<file path="config.mk">
export PLATFORM = asap7
export DESIGN_NAME = io_out_serializer
export DESIGN_NICKNAME = d
export VERILOG_FILES = /design/src/rtl/io_out_serializer.sv
export SDC_FILE = /design/constraint.sdc
export NUM_CORES = 1
export LEC_CHECK = 0
export BUFFER_PORTS_ARGS = -buffer_cell BUFx2_ASAP7_75t_R
export CORE_MARGIN = 1.2
export CORE_UTILIZATION = 25
export CORNER = TC
export CTS_CLUSTER_SIZE = 16
export DETAILED_ROUTE_END_ITERATION = 16
export PLACE_DENSITY = 0.43
export SLEW_MARGIN = 40
export SYNTH_ARGS = -nofsm -noshare
export SYNTH_HDL_FRONTEND = slang
export SYNTH_SLANG_ARGS = --single-unit
</file>
<file path="constraint.sdc">
# times in ps, capacitances in fF
create_clock -name clk -period 598 [get_ports clk]
set_clock_uncertainty 20 [all_clocks]
set_input_delay 59.8 -clock clk [delete_from_list [all_inputs] [get_ports clk]]
set_output_delay 59.8 -clock clk [all_outputs]
set_load 0.5 [all_outputs]
</file>
<file path="src/rtl/io_out_serializer.sv">
// Serial output endpoint for the bit16 I/O port: FIFO-buffered words sent LSB first on tx.
// Define IO_SER_PARITY_EN to append an even-parity bit after the 16 data bits.
module io_out_serializer #(
  parameter int DEPTH        = 8,
  parameter int CLKS_PER_BIT = 4
) (
  input  logic        clk,
  input  logic        rst,
  input  logic [15:0] io_out,
  input  logic        io_we,
  output logic [15:0] io_in,
  output logic        tx,
  output logic        busy,
  output logic        overflow
);

  localparam int AW = (DEPTH > 1) ? $clog2(DEPTH) : 1;
  localparam int CW = $clog2(DEPTH + 1);
  localparam int BW = $clog2(CLKS_PER_BIT);

  typedef enum logic [2:0] {
    IDLE,
    START,
    DATA,
`ifdef IO_SER_PARITY_EN
    PARITY,
`endif
    STOP
  } state_t;

  state_t        state;
  logic [15:0]   mem [DEPTH];
  logic [AW-1:0] rd_ptr;
  logic [AW-1:0] wr_ptr;
  logic [CW-1:0] count;
  logic [15:0]   shift;
  logic [3:0]    bit_cnt;
  logic [BW-1:0] baud;
`ifdef IO_SER_PARITY_EN
  logic          parity_bit;
`endif

  logic full;
  logic empty;
  logic pop;
  logic push;
  logic baud_wrap;

  assign full      = (count == CW'(DEPTH));
  assign empty     = (count == '0);
  // A full FIFO still accepts a write when the FSM pops in the same cycle.
  assign pop       = (state == IDLE) && !empty;
  assign push      = io_we && (!full || pop);
  assign baud_wrap = (baud == BW'(CLKS_PER_BIT - 1));

  assign busy  = (state != IDLE);
  assign io_in = {overflow, full, empty, busy, 4'b0000, 8'(count)};

  // NOTE: storage has no reset; entries are only read after being written, so
  // leaving them out of reset keeps the array as plain RAM.
  always_ff @(posedge clk) begin
    if (push) mem[wr_ptr] <= io_out;
  end

  // NOTE: every sequential block uses non-blocking assignments so all state
  // updates see the same pre-edge values regardless of statement order.
  always_ff @(posedge clk) begin
    if (rst) begin
      rd_ptr   <= '0;
      wr_ptr   <= '0;
      count    <= '0;
      overflow <= 1'b0;
    end else begin
      if (push) wr_ptr <= wr_ptr + 1'b1;
      if (pop)  rd_ptr <= rd_ptr + 1'b1;
      count <= count + CW'(push) - CW'(pop);
      if (io_we && !push) overflow <= 1'b1;
    end
  end

  always_ff @(posedge clk) begin
    if (rst) begin
      state   <= IDLE;
      tx      <= 1'b1;
      shift   <= '0;
      bit_cnt <= '0;
      baud    <= '0;
`ifdef IO_SER_PARITY_EN
      parity_bit <= 1'b0;
`endif
    end else begin
      case (state)
        IDLE: begin
          tx <= 1'b1;
          if (pop) begin
            shift   <= mem[rd_ptr];
            bit_cnt <= '0;
            baud    <= '0;
            tx      <= 1'b0;
            state   <= START;
`ifdef IO_SER_PARITY_EN
            parity_bit <= ^mem[rd_ptr];
`endif
          end
        end
        START: begin
          if (baud_wrap) begin
            baud  <= '0;
            tx    <= shift[0];
            state <= DATA;
          end else begin
            baud <= baud + 1'b1;
          end
        end
        DATA: begin
          if (baud_wrap) begin
            baud <= '0;
            if (bit_cnt == 4'd15) begin
`ifdef IO_SER_PARITY_EN
              tx    <= parity_bit;
              state <= PARITY;
`else
              tx    <= 1'b1;
              state <= STOP;
`endif
            end else begin
              shift   <= shift >> 1;
              tx      <= shift[1];
              bit_cnt <= bit_cnt + 1'b1;
            end
          end else begin
            baud <= baud + 1'b1;
          end
        end
`ifdef IO_SER_PARITY_EN
        PARITY: begin
          if (baud_wrap) begin
            baud  <= '0;
            tx    <= 1'b1;
            state <= STOP;
          end else begin
            baud <= baud + 1'b1;
          end
        end
`endif
        STOP: begin
          if (baud_wrap) begin
            baud  <= '0;
            state <= IDLE;
          end else begin
            baud <= baud + 1'b1;
          end
        end
        default: state <= IDLE;
      endcase
    end
  end

endmodule

</file>
==> impl_metrics.env, run 1 <==
export IMPL_clk_latency_ps=87
export IMPL_synth_cell_types=43
export IMPL_yosys_top_cells_count="167 x DFFHQNx1, 147 x AO21x1, 135 x NOR2x1"
export IMPL_fin_crit_sh=0.6648
export IMPL_rsz0062_at_grt="false"
export IMPL_diodes=0
export IMPL_io_pins=38
export IMPL_crit_required_ps=658
export IMPL_syn_area_sq_um=112.2
export IMPL_final_max_slew_viol_count=0
export IMPL_syn_inst=835
export IMPL_slew_headroom=0.4301
export IMPL_wl_per_cell_um=2.349
export IMPL_yosysSeqAreaShare=0.4341
export IMPL_r2r_end="mem[5][10]$_DFFE_PP_"
export IMPL_synth_top_area_frac=0.4341
export IMPL_coreArea_sq_um=439.0
export IMPL_clock_sinks=167
export IMPL_postRouteWirelength_um=2445
export IMPL_finalCriticalPeriod_ps=397.6
export IMPL_cts_setup_buffers=0
export IMPL_worstSetupEndpointType="flip-flop"
export IMPL_top_layer="M5"
export IMPL_synth_most_common_cell="DFFHQNx1"
export IMPL_ys_ff_latch=167
export IMPL_nNetsFinal=894
export IMPL_chipHeight_um=23.58
export IMPL_rows=77
export IMPL_first_iter_violations=131
export IMPL_initial_core_util=0.2556
export IMPL_h_tree_depth=4
export IMPL_viasPerCell=6.799
export IMPL_rrSetupSlack_ps=200
export IMPL_worst_setup_path_type="flip-flop to flip-flop"
export IMPL_m4_length_um=97
export IMPL_finalHoldViolations=0
export IMPL_drive_gt1_frac=0.2672
export IMPL_port_buffer_count=29
export IMPL_r2r_start="state[1]$_SDFFE_PP0P_"
export IMPL_clk_pin_slew_ps=17
export IMPL_clock_fmax_mhz=2515
export IMPL_grtUsageTotal=0.05347
export IMPL_ir_drop_mv=2.686
export IMPL_dpl_cell_count=958
export IMPL_grt_pass1_vias=6426
export IMPL_holdPathStages=4
export IMPL_yosys_area_top_type="DFFHQNx1"
export IMPL_grt_pass1_wl_um=3675
export IMPL_worstHoldEndpoint="mem[0][9]$_DFFE_PP_"
export IMPL_cts_tree="done"
export IMPL_syn_area_per_cell_sq_um=0.1343
export IMPL_cts_buffers=17
export IMPL_place_gp_congestion=0.5045
export IMPL_status="complete, no violations"
export IMPL_final_cells=1041
export IMPL_wl_m2_um=1147
export IMPL_dp_hpwl_um=1428
export IMPL_worstHoldStart="io_out[9]"
export IMPL_final_util=0.2817
export IMPL_synth_async_reset_ratio=0
export IMPL_tns_ps=0
export IMPL_setup_viol=0
export IMPL_clk_path_buf_depth=2
export IMPL_die_w_um=23.58
export IMPL_hold_slack_ps=11.68
export IMPL_ant_nets=0
export IMPL_vias=7078
export IMPL_cp_max_fo=32
export IMPL_die_area_sq_um=556.1
export IMPL_ys_flop_type="DFFHQNx1"
export IMPL_worstMarginPinSlew_ps=182.4
export IMPL_hold_path_class="input pin to flip-flop"
export IMPL_rr_worst_depth=5
export IMPL_drcViolationCount=0
export IMPL_crit_arrival_ps=457
export IMPL_area_delta_synth_final_pct=10.21
export IMPL_cap_violations=0
export IMPL_yosysWarnings=1
export IMPL_synthTopCellsByArea="DFFHQNx1 43%, AO21x1 11%, NOR2x1 11%"
export IMPL_dr_pass1_iters=4
export IMPL_grt_max_degree=64
export IMPL_cp_start_kind="flip-flop"
export IMPL_overflow=0
export IMPL_leakage_nw=103.3
export IMPL_clockRootBuffer="BUFx4"
export IMPL_p_per_area_nw_per_um2=12000
export IMPL_wl_m3_um=1151
flip-flops by register name, summed over array words and instances, names as in the netlist, named ones only:
name,cells
shift,16
state,2
count,4
tx,1
rd_ptr,3
overflow,1
baud,2
bit_cnt,4
wr_ptr,3
mem,128
cell type report:
| class | instances | area, sq um |
|---|---|---|
| Multi-Input combinational cell | 557 | 54.86 |
| Timing Repair Buffer | 86 | 7.188 |
| Clock buffer | 21 | 4.753 |
| Tie cell | 8 | 0.3499 |
| Clock inverter | 11 | 1.589 |
| Fill cell | 1992 | 315.3 |
| Inverter | 37 | 1.691 |
| Tap cell | 154 | 4.491 |
| Sequential cell | 167 | 48.71 |
layer usage:
layer / track usage / vias to the layer above
M1: - / 2904
M4: 0.01407 / 44
M2: 0.1295 / 3929
M7: 0 / -
M5: 0.01399 / 0
M3: 0.1032 / 201
M6: 0 / 0
stage by stage:
step / total power, mW / setup WS, ps / cell area, sq um
2_1_floorplan: 1.120 / 251.5 / 112.5
3_3_place_gp: 1.166 / 202.1 / 112.6
3_5_place_dp: 1.170 / 201.6 / 113.1
4_1_cts: 1.495 / 201.5 / 122.3
5_1_grt: 1.538 / 183.1 / 123.6
6_report: 1.484 / 200.4 / 123.6
how the worst max path moves through the flow:
| stage | start | end | slack, ps | cells past startpoint |
|---|---|---|---|---|
| floorplan | count[0]$_SDFF_PP0_ | count[2]$_SDFF_PP0_ | 252 | 9 |
| global placement | state[1]$_SDFFE_PP0P_ | count[2]$_SDFF_PP0_ | 202 | 9 |
| detailed placement | state[1]$_SDFFE_PP0P_ | count[2]$_SDFF_PP0_ | 202 | 9 |
| CTS | state[1]$_SDFFE_PP0P_ | mem[5][6]$_DFFE_PP_ | 201 | 5 |
| global route | state[1]$_SDFFE_PP0P_ | mem[5][8]$_DFFE_PP_ | 183 | 5 |
| finish | state[1]$_SDFFE_PP0P_ | mem[5][10]$_DFFE_PP_ | 200 | 5 |
cell families (layout without fill, tap and decap cells):
family	count (synthesis)	in the layout	share of synthesized area
and+or+nand+nor	313	313	0.2545
AOI/OAI and AO/OA	231	231	0.2159
DFF	167	167	0.4341
buffers and inverters	110	155	0.07642
xor gates and xnor gates	11	11	0.01573
adders and majority gates	2	2	0.002989
other	1	8	0.0003899
power by group:
part           internal (mW)  leakage, nW  total (mW)  switching [mW]
Sequential             0.550         37.5       0.640          0.0891
Combinational          0.287         57.1       0.519           0.232
Clock                  0.180         8.73       0.326           0.145
critical path, cell delays in order (launching register included):
cell and delay, ps:
DFFHQNx1 119, AND2x4 43, OA31x2 34, AND4x2 101
NOR2x1 28, AO21x1 27
cells in the final DEF, fill, tap and decap left out, drive strengths merged, types with 3 or more instances in the layout:
| cell type | n |
|---|---|
| TIELO | 8 |
| AND5 | 4 |
| OA21 | 7 |
| OR2 | 18 |
| NOR2 | 136 |
| BUF | 107 |
| DFFHQN | 167 |
| XNOR2 | 9 |
| INV | 46 |
| AOI211 | 16 |
| AO21 | 147 |
| OA211 | 21 |
| NAND2 | 68 |
| AO33 | 15 |
| AO32 | 16 |
| AND4 | 6 |
| AND2 | 31 |
| AND3 | 10 |
| OR4 | 3 |
| OR3 | 35 |
what timing repair did:
| item | CTS | global route |
|---|---|---|
| hold endpoints to repair | 131 | 25 |
| hold buffers | 40 | 7 |
| resized for setup | 0 | 0 |
No activity file was read; power rests on OpenSTA's default activity.
==> run 2, diff against run 1 <==
- clock period: 598 -> 383 ps (I/O delays scaled with it)
==> run 2 against run 1 <==
Sequential power up 56%. Global-route usage up 0.11 points. Combinational power up 63%. Clock power up 66%. Clock-buffer cell count up 6. Fmax up 13%. Wire length up 1.3%. Sequential share of layout area down 0.86 points. Die area unchanged. Worst setup slack worse by 170 ps. Design area up 2.2%. Sequential cell count unchanged. Largest cell class unchanged.
==> impl_metrics.env, run 2 (synthesized netlist as in run 1, its figures left out) <==
export IMPL_dpl_cell_area_sq_um=115.0
export IMPL_grt_pass1_wl_um=3789
export IMPL_rows=77
export IMPL_reg_top3="mem x128, shift x16"
export IMPL_final_max_slew_viol_count=0
export IMPL_vias=7227
export IMPL_area_delta_synth_final_pct=12.67
export IMPL_dp_hpwl_um=1529
export IMPL_grt_max_degree=40
export IMPL_slew_headroom=0.5566
export IMPL_chipHeight_um=23.58
export IMPL_clock_sinks=167
export IMPL_crit_required_ps=443
export IMPL_cts_tree="done"
export IMPL_worst_setup_path_type="flip-flop to flip-flop"
export IMPL_first_iter_violations=129
export IMPL_clk_pin_slew_ps=17
export IMPL_hold_path_class="input pin to flip-flop"
export IMPL_clock_fmax_mhz=2848
export IMPL_overflow=0
export IMPL_drcViolationCount=0
export IMPL_cp_max_fo=14
export IMPL_worstSetupEndpointType="flip-flop"
export IMPL_finalCriticalPeriod_ps=351.1
export IMPL_die_area_sq_um=556.1
export IMPL_layout_common_cells="166 x DFFHQNx1, 147 x AO21x1, 135 x NOR2x1, 98 x BUFx2, 68 x NAND2x1"
export IMPL_drive_gt1_frac=0.2958
export IMPL_ir_drop_mv=4.147
export IMPL_rsz0062_at_grt="false"
export IMPL_io_pins=38
export IMPL_rr_worst_depth=7
export IMPL_dr_pass1_iters=4
export IMPL_grt_pass1_vias=6724
export IMPL_ant_nets=0
export IMPL_initial_core_util=0.2556
export IMPL_place_gp_congestion=0.5216
export IMPL_diodes=0
export IMPL_rrSetupSlack_ps=32
export IMPL_fin_crit_sh=0.9167
export IMPL_clockRootBuffer="BUFx4"
export IMPL_p_per_area_nw_per_um2=18850
export IMPL_port_buffer_count=29
export IMPL_crit_arrival_ps=411
export IMPL_viasPerCell=6.710
export IMPL_final_area_sq_um=126.4
export IMPL_worstHoldStart="io_out[7]"
export IMPL_largest_reg_flops=128
export IMPL_leakage_nw=107.5
export IMPL_r2r_start="count[0]$_SDFF_PP0_"
export IMPL_cts_setup_buffers=0
export IMPL_clk_path_buf_depth=2
export IMPL_cts_buffers=17
export IMPL_r2r_end="mem[0][5]$_DFFE_PP_"
export IMPL_cts_hold_buf=68
export IMPL_die_w_um=23.58
export IMPL_postRouteWirelength_um=2477
export IMPL_coreArea_sq_um=439.0
export IMPL_finalHoldViolations=0
export IMPL_holdPathStages=4
export IMPL_grtUsageTotal=0.05462
export IMPL_worstMarginPinSlew_ps=141.9
export IMPL_worstHoldEndpoint="mem[5][7]$_DFFE_PP_"
export IMPL_regMostFlops="mem"
export IMPL_status="complete, no violations"
export IMPL_cp_start_kind="flip-flop"
export IMPL_nNetsFinal=930
export IMPL_cts_resized=0
export IMPL_tns_ps=0
export IMPL_h_tree_depth=4
export IMPL_setup_viol=0
export IMPL_clk_latency_ps=86
export IMPL_cap_violations=0
export IMPL_final_common_cell="DFFHQNx1"
export IMPL_wl_per_cell_um=2.300
## run 2: layer usage
layer,part of all wire,vias up,global-route usage,wire length (um)
M7,0,-,0,0
M6,0,0,0,0
M1,-,2976,-,-
M3,0.47,187,0.1060,1171
M5,0.025,0,0.01691,62
M2,0.47,4020,0.1329,1168
M4,0.030,44,0.01041,74
## run 2: worst max-delay path, cell delays in order (launching register included)
cell,delay [ps]
DFFHQNx1,72
NAND3x1,47
OR3x2,38
AND5x2,69
BUFx6f,39
NOR2x1,13
AO21x1,22
BUFx2,18
## run 2: stage by stage
stage          power, mW  hold WS, ps    util  std cells  setup slack (ps)
5_1_grt            2.471       0.5150  0.2879       1077             22.10
4_1_cts            2.402        1.827  0.2879       1077             35.96
3_3_place_gp       1.840        38.47  0.2620        977             35.46
3_5_place_dp       1.837        38.56  0.2620        977             34.18
6_report           2.383        5.165  0.2879       1077             31.91
2_1_floorplan      1.748        13.99       -        842             36.55
## run 2: final cells by class
| class | count | area (sq um) |
|---|---|---|
| clock buffer | 27 | 6.036 |
| clock inverter | 5 | 0.4082 |
| fill | 2038 | 312.6 |
| inverter | 37 | 1.691 |
| multi-input combinational | 557 | 54.86 |
| sequential | 167 | 48.71 |
| tap | 154 | 4.491 |
| tie | 8 | 0.3499 |
| timing repair buffer | 122 | 9.842 |
## run 2: report_power, final
part           switching, mW  internal (mW)  total (mW)
logic                  0.375          0.472       0.847
clock network          0.203          0.337       0.540
registers              0.135          0.861       0.996
## run 2: worst max path at each step
stage	endpoint	from	slack [ps]
5_1_grt	mem[0][5]$_DFFE_PP_	count[0]$_SDFF_PP0_	22
4_1_cts	count[2]$_SDFF_PP0_	count[0]$_SDFF_PP0_	36
2_1_floorplan	count[2]$_SDFF_PP0_	count[0]$_SDFF_PP0_	37
6_report	mem[0][5]$_DFFE_PP_	count[0]$_SDFF_PP0_	32
3_5_place_dp	count[2]$_SDFF_PP0_	count[0]$_SDFF_PP0_	34
3_3_place_gp	count[2]$_SDFF_PP0_	count[0]$_SDFF_PP0_	35
